===== config.mk =====
export PLATFORM = ihp-sg13g2
export DESIGN_NAME = adder_block_accumulator_flat
export DESIGN_NICKNAME = d
export VERILOG_FILES = /design/src/rtl/adder_block_accumulator_pkg.sv /design/src/rtl/adder_block_accumulator_if.sv /design/src/rtl/adder_block_accumulator_acc_sat_add.sv /design/src/rtl/adder_block_accumulator.sv /design/src/flat_wrapper.sv
export SDC_FILE = /design/constraint.sdc
export NUM_CORES = 1
export LEC_CHECK = 0
export ABC_CLOCK_PERIOD_IN_PS = 3200
export BUFFER_PORTS_ARGS = -buffer_cell sg13g2_buf_2
export CAP_MARGIN = 40
export CORE_UTILIZATION = 55
export DETAILED_ROUTE_END_ITERATION = 6
export GPL_TIMING_DRIVEN = 0
export PLACE_DENSITY = 0.81
export SLEW_MARGIN = 20
export SYNTH_ARGS = -nofsm -noshare
export SYNTH_HDL_FRONTEND = slang
export SYNTH_SLANG_ARGS = --single-unit
export TNS_END_PERCENT = 100

===== constraint.sdc =====
create_clock -name clk -period 3.2 [get_ports clk]
set_clock_uncertainty 0.05 [all_clocks]
set_input_delay 0.32 -clock clk [delete_from_list [all_inputs] [get_ports clk]]
set_output_delay 0.32 -clock clk [all_outputs]
set_load 0.02 [all_outputs]

===== src/rtl/adder_block_accumulator_pkg.sv =====
// ---------------------------------------------------------------------------
// adder_acc_pkg
// Shared types and constants for the adder block accumulator.
//   acc_state_e      : FSM state encoding (IDLE, ACCUM, HOLD)
//   ADDER_SUM_W      : default width of the incoming adder sum
//   ACC_W_DEF        : default accumulator width
//   BLOCK_LEN_DEF    : default number of samples per block
//   acc_limit_max/min: signed range limits of an acc_w-bit accumulator
// ---------------------------------------------------------------------------
package adder_acc_pkg;

  typedef enum logic [1:0] {
    IDLE  = 2'd0,
    ACCUM = 2'd1,
    HOLD  = 2'd2
  } acc_state_e;

  localparam int ADDER_SUM_W   = 5;
  localparam int ACC_W_DEF     = 8;
  localparam int BLOCK_LEN_DEF = 16;

  // Valid for acc_w up to 31.
  function automatic int acc_limit_max(input int acc_w);
    return (1 << (acc_w - 1)) - 1;
  endfunction

  function automatic int acc_limit_min(input int acc_w);
    return -(1 << (acc_w - 1));
  endfunction

endpackage


===== src/rtl/adder_block_accumulator_if.sv =====
// ---------------------------------------------------------------------------
// adder_block_accumulator_if
// Sample input and block-result output handshakes of the accumulator.
//   in_valid / in_ready / in_sum     : one signed sum per transfer
//   out_valid / out_ready            : block result handshake
//   out_acc / out_count / out_ovf    : block total, sample count, sticky ovf
// Modports: master = producer/consumer side, slave = accumulator side.
// ---------------------------------------------------------------------------
interface adder_block_accumulator_if
  import adder_acc_pkg::*;
#(
  parameter int IN_W  = ADDER_SUM_W,
  parameter int ACC_W = ACC_W_DEF
);

  logic                    in_valid;
  logic                    in_ready;
  logic signed [IN_W-1:0]  in_sum;
  logic                    out_valid;
  logic                    out_ready;
  logic signed [ACC_W-1:0] out_acc;
  logic [7:0]              out_count;
  logic                    out_ovf;

  modport master (
    output in_valid, in_sum, out_ready,
    input  in_ready, out_valid, out_acc, out_count, out_ovf
  );

  modport slave (
    input  in_valid, in_sum, out_ready,
    output in_ready, out_valid, out_acc, out_count, out_ovf
  );

endinterface


===== src/rtl/adder_block_accumulator_acc_sat_add.sv =====
// ---------------------------------------------------------------------------
// acc_sat_add
// Combinational ACC_W-bit signed adder with a sign-extended IN_W operand.
//   acc    : current accumulator value
//   addend : incoming signed sample
//   result : value to write back (wrapped, or clamped when saturating)
//   ovf    : sum fell outside the signed ACC_W range
// Build option: define ADDER_ACC_SATURATE_EN to clamp on overflow instead of
// wrapping. Requires IN_W <= ACC_W.
// ---------------------------------------------------------------------------
module acc_sat_add
  import adder_acc_pkg::*;
#(
  parameter int IN_W  = ADDER_SUM_W,
  parameter int ACC_W = ACC_W_DEF
) (
  input  logic signed [ACC_W-1:0] acc,
  input  logic signed [IN_W-1:0]  addend,
  output logic signed [ACC_W-1:0] result,
  output logic                    ovf
);

  logic signed [ACC_W:0] acc_x;
  logic signed [ACC_W:0] add_x;
  logic signed [ACC_W:0] wide;

  // One guard bit is enough: the sum of two ACC_W-range values fits ACC_W+1.
  assign acc_x = {acc[ACC_W-1], acc};
  assign add_x = {{(ACC_W + 1 - IN_W){addend[IN_W-1]}}, addend};
  assign wide  = acc_x + add_x;

  // Result is out of range exactly when the guard bit and the MSB disagree.
  assign ovf = wide[ACC_W] ^ wide[ACC_W-1];

`ifdef ADDER_ACC_SATURATE_EN
  localparam logic [ACC_W-1:0] MAX_V = ACC_W'(acc_limit_max(ACC_W));
  localparam logic [ACC_W-1:0] MIN_V = ACC_W'(acc_limit_min(ACC_W));

  // The guard bit carries the true sign, so it picks the clamp direction.
  always_comb begin
    result = wide[ACC_W-1:0];
    if (ovf) result = wide[ACC_W] ? MIN_V : MAX_V;
  end
`else
  assign result = wide[ACC_W-1:0];
`endif

endmodule


===== src/rtl/adder_block_accumulator.sv =====
// ---------------------------------------------------------------------------
// adder_block_accumulator
// Accumulates BLOCK_LEN signed sums and presents the block total on a
// registered valid/ready port with a sticky overflow flag.
//   clk   : rising-edge clock
//   reset : synchronous, active-low reset
//   bus   : adder_block_accumulator_if.slave (input and result handshakes)
// Build option: ADDER_ACC_SATURATE_EN selects clamping over wrapping in
// the acc_sat_add sub-module.
// ---------------------------------------------------------------------------
module adder_block_accumulator
  import adder_acc_pkg::*;
#(
  parameter int IN_W      = ADDER_SUM_W,
  parameter int ACC_W     = ACC_W_DEF,
  parameter int BLOCK_LEN = BLOCK_LEN_DEF
) (
  input logic                       clk,
  input logic                       reset,
  adder_block_accumulator_if.slave  bus
);

  localparam logic [7:0] BLOCK_LEN_C = 8'(BLOCK_LEN);

  acc_state_e              state_q,     state_d;
  logic signed [ACC_W-1:0] acc_q,       acc_d;
  logic [7:0]              count_q,     count_d;
  logic                    ovf_q,       ovf_d;
  logic                    in_ready_q,  in_ready_d;
  logic                    out_valid_q, out_valid_d;

  logic signed [ACC_W-1:0] sum_res;
  logic                    sum_ovf;
  logic                    accept;
  logic [7:0]              count_inc;

  acc_sat_add #(
    .IN_W  (IN_W),
    .ACC_W (ACC_W)
  ) u_add (
    .acc    (acc_q),
    .addend (bus.in_sum),
    .result (sum_res),
    .ovf    (sum_ovf)
  );

  assign accept    = bus.in_valid && in_ready_q;
  assign count_inc = count_q + 8'd1;

  always_comb begin
    // NOTE: every signal gets a default first so no path leaves it unassigned
    // and no latch is inferred.
    state_d = state_q;
    acc_d   = acc_q;
    count_d = count_q;
    ovf_d   = ovf_q;

    unique case (state_q)
      // IDLE and ACCUM share the accept path: in IDLE count and acc are zero,
      // so the BLOCK_LEN==1 case falls out of the same compare.
      IDLE, ACCUM: begin
        if (accept) begin
          acc_d   = sum_res;
          count_d = count_inc;
          ovf_d   = ovf_q | sum_ovf;
          state_d = (count_inc == BLOCK_LEN_C) ? HOLD : ACCUM;
        end
      end
      HOLD: begin
        if (bus.out_ready) begin
          state_d = IDLE;
          acc_d   = '0;
          count_d = '0;
          ovf_d   = 1'b0;
        end
      end
      default: state_d = IDLE;
    endcase
  end

  // Handshake flags are registered from the next state, so in_ready never
  // sees a combinational path from out_ready.
  assign in_ready_d  = (state_d != HOLD);
  assign out_valid_d = (state_d == HOLD);

  always_ff @(posedge clk) begin
    // NOTE: sequential state uses non-blocking assignments; the reset is
    // synchronous, so it is just the first branch inside the clocked block.
    if (!reset) begin
      state_q     <= IDLE;
      acc_q       <= '0;
      count_q     <= '0;
      ovf_q       <= 1'b0;
      in_ready_q  <= 1'b1;
      out_valid_q <= 1'b0;
    end else begin
      state_q     <= state_d;
      acc_q       <= acc_d;
      count_q     <= count_d;
      ovf_q       <= ovf_d;
      in_ready_q  <= in_ready_d;
      out_valid_q <= out_valid_d;
    end
  end

  assign bus.in_ready  = in_ready_q;
  assign bus.out_valid = out_valid_q;
  assign bus.out_acc   = acc_q;
  assign bus.out_count = count_q;
  assign bus.out_ovf   = ovf_q;

endmodule


===== src/flat_wrapper.sv =====
// flat-port wrapper written by rule: the top's interface ports become plain ports
module adder_block_accumulator_flat import adder_acc_pkg::*;
#(
  parameter int IN_W      = ADDER_SUM_W,
  parameter int ACC_W     = ACC_W_DEF,
  parameter int BLOCK_LEN = BLOCK_LEN_DEF
)
  (clk, reset, bus_in_valid, bus_in_sum, bus_out_ready, bus_in_ready, bus_out_valid, bus_out_acc, bus_out_count, bus_out_ovf);
  adder_block_accumulator_if #(.IN_W(IN_W), .ACC_W(ACC_W)) bus_i ();
  input logic clk;
  input logic reset;
  input wire logic [$bits(bus_i.in_valid)-1:0] bus_in_valid;
  input wire logic [$bits(bus_i.in_sum)-1:0] bus_in_sum;
  input wire logic [$bits(bus_i.out_ready)-1:0] bus_out_ready;
  output wire logic [$bits(bus_i.in_ready)-1:0] bus_in_ready;
  output wire logic [$bits(bus_i.out_valid)-1:0] bus_out_valid;
  output wire logic [$bits(bus_i.out_acc)-1:0] bus_out_acc;
  output wire logic [$bits(bus_i.out_count)-1:0] bus_out_count;
  output wire logic [$bits(bus_i.out_ovf)-1:0] bus_out_ovf;
  assign bus_i.in_valid = bus_in_valid;
  assign bus_i.in_sum = bus_in_sum;
  assign bus_i.out_ready = bus_out_ready;
  assign bus_in_ready = bus_i.in_ready;
  assign bus_out_valid = bus_i.out_valid;
  assign bus_out_acc = bus_i.out_acc;
  assign bus_out_count = bus_i.out_count;
  assign bus_out_ovf = bus_i.out_ovf;
  adder_block_accumulator #(.IN_W(IN_W), .ACC_W(ACC_W), .BLOCK_LEN(BLOCK_LEN)) u_core (.clk(clk), .reset(reset), .bus(bus_i));
endmodule

=== After elaboration in Yosys (flattened, before gate mapping) ===
Index checks and enable logic that the tools add are counted.

* Add/sub/neg operators: 2
* Eq/ne operators: 7
* Muxes and demuxes: 12
* Bitwise operators: 2
* Reductions and logical operators: 5

{| class="wikitable"
|+ Operator list
! cell !! count
|-
| 8-bit case mux with 2 select lines || 2
|-
| 8-bit two-way mux || 3
|-
| 8-bit by 5-bit adder with 9-bit output || 1
|-
| 8-bit by 1-bit adder with 8-bit output (second input constant) || 1
|-
| 8-bit by 5-bit equality test with 1-bit output (second input constant) || 1
|-
| 2-bit two-way mux || 3
|-
| 2-bit equality test (second input constant) || 2
|-
| 2-bit != test (second input constant) || 2
|-
| 2-bit case mux with 2 select lines || 1
|-
| 3-bit AND reduction || 1
|-
| 2-bit by 1-bit equality test with 1-bit output (second input constant) || 1
|-
| 2-bit zero test || 1
|-
| 1-bit two-way mux || 2
|-
| 2-bit by 1-bit != test with 1-bit output (second input constant) || 1
|-
| 1-bit case mux with 2 select lines || 1
|-
| 2-bit nonzero test || 1
|-
| 2-bit OR reduction || 1
|-
| 1-bit logical AND || 1
|-
| 1-bit bitwise OR || 1
|-
| 1-bit XOR || 1
|}

* Register bits after elaboration: 21
* Output and inout port bits: 19
* Logic and storage cells: 34

=== Depth between registers and ports, before layout ===
* Word-level depth: 6
* Gate-level depth with buffers: 6
* Mapped depth without buffers: 6

=== By module ===
Synthesis repeated with hierarchy kept, for this count alone.

* Cell total of the unflattened synthesis: 144
* Area total of the unflattened synthesis: 2260.4 µm²

{| class="wikitable"
|+ By module, submodules not included
! module !! instances !! cells each !! area each (µm²) !! seq. area each (µm²)
|-
| adder_block_accumulator || 1 || 99 || 1765.1 || 979.8
|-
| acc_sat_add || 1 || 45 || 495.3 || 0.0
|}

=== Least setup slack after synthesis ===
Ideal clock, no wire load.

* Path kind: input -> register
* From: in bus_in_sum[0]
* To: reg u_core.acc_q[5] (netlist: u_core.bus.out_acc[5])
* Data arrival time: 1162 ps
* Data required time: 3028 ps
* Setup slack: 1867 ps
* Cell stages on the path: 6
* Buffers on the path: 0
* Path through: nand2_2 > a221oi_1 > nor4_2 > mux2_2 > nor4_1 > nand3b_1

* Longest elaborated chain between the ends: 3

{| class="wikitable"
|+ Ends and longest elaborated chain
! item !! line !! text
|-
| start, declared || flat_wrapper.sv:13 || <nowiki>input wire logic [$bits(bus_i.in_sum)-1:0] bus_in_sum;</nowiki>
|-
| 8-bit by 5-bit adder with 9-bit output || adder_block_accumulator_acc_sat_add.sv:30 || <nowiki>assign wide = acc_x + add_x;</nowiki>
|-
| 8-bit two-way mux || adder_block_accumulator.sv:62 || <nowiki>if (accept) begin</nowiki>
|-
| 8-bit case mux with 2 select lines || adder_block_accumulator.sv:58 || <nowiki>unique case (state_q)</nowiki>
|-
| end signal, assigned || adder_block_accumulator.sv:91 || <nowiki>acc_q <= '0;</nowiki>
|-
| end signal, assigned || adder_block_accumulator.sv:98 || <nowiki>acc_q <= acc_d;</nowiki>
|-
| end, declared || adder_block_accumulator.sv:26 || <nowiki>logic signed [ACC_W-1:0] acc_q, acc_d;</nowiki>
|}

Every way passes these cells. The select of a mux whose other input is x is not followed.
A chain may end at the register's enable or synchronous reset.

=== Final worst setup path ===
* From: reg u_core.acc_q[1] (netlist: u_core.bus.out_acc[1])
* To: reg u_core.acc_q[5] (netlist: u_core.bus.out_acc[5])

* Longest elaborated chain between the ends: 3

{| class="wikitable"
|+ Ends and longest elaborated chain
! item !! line
|-
| 8-bit by 5-bit adder with 9-bit output || adder_block_accumulator_acc_sat_add.sv:30
|-
| 8-bit two-way mux || adder_block_accumulator.sv:62
|-
| 8-bit case mux with 2 select lines || adder_block_accumulator.sv:58
|}

Every way passes these cells. The select of a mux whose other input is x is not followed.

==> flow_summary.toml <==
[status]
outcome = "complete, no violations"

[cts]
numCtsBuffers = 5
cts_tree = "built"
clk_latency_ns = 0.19
cts-htree-levels = 2
root_buffer = "buf_2"
hold_buffers = 0
cts_buffer_depth = 2
clk_pin_slew_ns = 0.06
cts_setup_buffers = 0
clkSinkCount = 20
ctsResizeCount = 0

[worst_setup_path]
cp-end-kind = "flop"
rr_worst_depth = 6
r2r_slack_ns = 1.78
start_kind = "flop"
cp_max_fo = 6
arrival_ns = 1.45
crit_start = "u_core.bus.out_acc[1]"
reg2reg_from = "u_core.bus.out_acc[1]"
critPathRequiredTime_ns = 3.22
criticalPathCategory = "reg -> reg"
timing.rr.end = "u_core.bus.out_acc[5]"

[synth]
synth_top_area_share_pct = 44.30
ys_warn_count = 1
seq_area_frac_synth_pct = 44.30
synth_most_common_cell = "dfrbpq_1"
synthTopCellsByArea = "dfrbpq_1 44%, nand2_1 5.6%, nor2_1 5.6%"
ys.flop_type = "dfrbpq_1"
yosysTopAreaCell = "dfrbpq_1"
synthTopCellsByCount = "20 x dfrbpq_1, 17 x nand2_1, 17 x nor2_1, 9 x a21oi_1, 9 x inv_1"
avgSynthCellArea_sq_um = 15.25
syn-instance-count = 145
ys_ff_latch = 20
synth_area_sq_um = 2212
yosysUniqueCellTypes = 30

[sta]
rsz0062_at_grt = "false"
drv_fanout = 0
post-route-min-period_ns = 1.425
worstMarginPinSlew_ns = 0.3488
hold_viol = 0
fmax_ghz = 0.7018
finalCritPeriodShare_pct = 44.53
finalMaxSlewViolations = 0
relSlewSlack_pct = 86.09
worst_slack_ns = 1.775
setup_viol = 0
final.setup.tns_ns = 0

[placement]
dpl_worst_slack_ns = 1.632
dp_hpwl_um = 3254
io_buffers = 27
place_congestion = 0.4956

[global_route]
gr-total-overflow = 0
antenna_found_initial = 0
grt_max_degree = 9
grt_pass1_vias = 1144
grt_first_pass_wirelength_um = 6840
grt_use_total_pct = 6.530

[min_path]
worstHoldPathCells = 2
hold_class = "reg -> reg"
min_to = "u_core.state_q[0]"
hold_start = "u_core.state_q[0]"

[layout]
antenna_cells = 0
areaGrowthSynthToFinish_pct = 20.34
final_nets = 210
drive_gt1_share_pct = 20.60

[power]
seq_power_share_pct = 70.2
switching_share_pct = 19.48
combPwrFrac_pct = 14.1
p_int_uw = 413.6
p_switching_uw = 100.1
total_power_uw = 513.7
leakagePower_uw = 0.08298
peakVddDrop_uv = 3542
clock_power_share_pct = 15.7
power.density_nw_per_um2 = 193.0

[detailed_routing]
wl_um = 4072
drtIter0Drc = 80
wl_per_cell_um = 20.46
vias = 1123
drt-vias-per-instance = 5.643
dr.pass1.iters = 4
drc = 0
ant_nets = 0

[floorplanning]
core_sq_um = 3803
dieArea_sq_um = 9686
die_w_um = 98.42
die_h_um = 98.42
ios = 28
num_rows = 16
start_util_pct = 58.16
taps = 0

[run]
drv_cap = 0
flip-flops by register name (all words and copies together), names as in the netlist:
register,flops
u_core.bus.out_count,8
u_core.bus.in_ready,1
u_core.bus.out_acc,8
u_core.bus.out_ovf,1
u_core.bus.out_valid,1
u_core.state_q,1
worst max path at each step:
stage	slack [ns]	endpoint
2_1_floorplan	1.87	u_core.bus.out_acc[5]
3_3_place_gp	1.69	u_core.bus.out_acc[7]
3_5_place_dp	1.63	u_core.bus.out_acc[5]
4_1_cts	1.77	u_core.bus.out_acc[5]
5_1_grt	1.66	u_core.bus.out_acc[5]
6_report	1.78	u_core.bus.out_acc[5]
through the flow:
step	hold WS (ns)	area [sq um]	util (%)	cells
6_report	0.2480	2662	69.99	199
3_3_place_gp	0.2249	2595	68.23	191
3_5_place_dp	0.2383	2616	68.80	194
2_1_floorplan	0.2167	2350	-	164
4_1_cts	0.2518	2662	69.99	199
5_1_grt	0.2710	2662	69.99	199
critical path: stages, from the launching register on:
cell,delay [ns]
dfrbpq_1,0.24
nor2_2,0.12
a221oi_1,0.07
nor4_2,0.35
mux2_2,0.27
nor4_1,0.11
nand3b_1,0.10
layer usage:
metal   global-route usage [%]  wire, um  up-vias
Metal4                       0        89        0
Metal5                       0         0        -
Metal3                   9.896      1722       25
Metal1                       -         -      609
Metal2                   17.17      2260      489
cell families (layout without fill, tap and decap cells):
logic type / count (synthesis) / in the layout / synth area share, %
other cells: 1 / 20 / 0.3282
flops: 20 / 20 / 44.30
buf+inv: 11 / 46 / 2.871
compound gates: 23 / 23 / 10.49
simple gates: 76 / 76 / 31.50
xor+xnor: 8 / 8 / 5.251
mux: 6 / 6 / 5.251
area by class of cell:
| class | count | area, sq um |
|---|---|---|
| buffer | 2 | 14.52 |
| clock buffer | 5 | 45.36 |
| inverter | 9 | 48.99 |
| tie | 20 | 145.2 |
| sequential | 20 | 979.8 |
| timing repair buffer | 30 | 266.7 |
| multi-input combinational | 113 | 1161 |
| fill | 191 | 1141 |
power by group through the flow:
| stage | Clock (uW) | Combinational [uW] | Sequential, uW |
|---|---|---|---|
| after floorplan | 0 | 42.7 | 370 |
| after global placement | 0 | 69.1 | 365 |
| after detailed placement | 0 | 72.6 | 366 |
| after CTS | 84.5 | 73.0 | 360 |
| after global routing | 95.1 | 80.7 | 361 |
| final | 80.8 | 72.5 | 360 |
placed cells by master, fill, tap and decap left out, drive strengths merged, types with 2 or more instances in the layout:
cell type | Yosys | final
xor2 | 6 | 6
mux2 | 6 | 6
a221oi | 2 | 2
nand2b | 3 | 3
nand3 | 7 | 7
xnor2 | 2 | 2
inv | 9 | 9
tiehi | 1 | 20
dfrbpq | 20 | 20
buf | 2 | 37
and2 | 3 | 3
or2 | 3 | 3
and3 | 5 | 5
nand4 | 3 | 3
nand2 | 19 | 19
nor2 | 19 | 19
o21ai | 6 | 6
a21oi | 9 | 9
nor3 | 3 | 3
nor2b | 2 | 2
and4 | 2 | 2
nor4 | 5 | 5
a22oi | 5 | 5
Note: power is estimated with default switching activity, not from simulation.
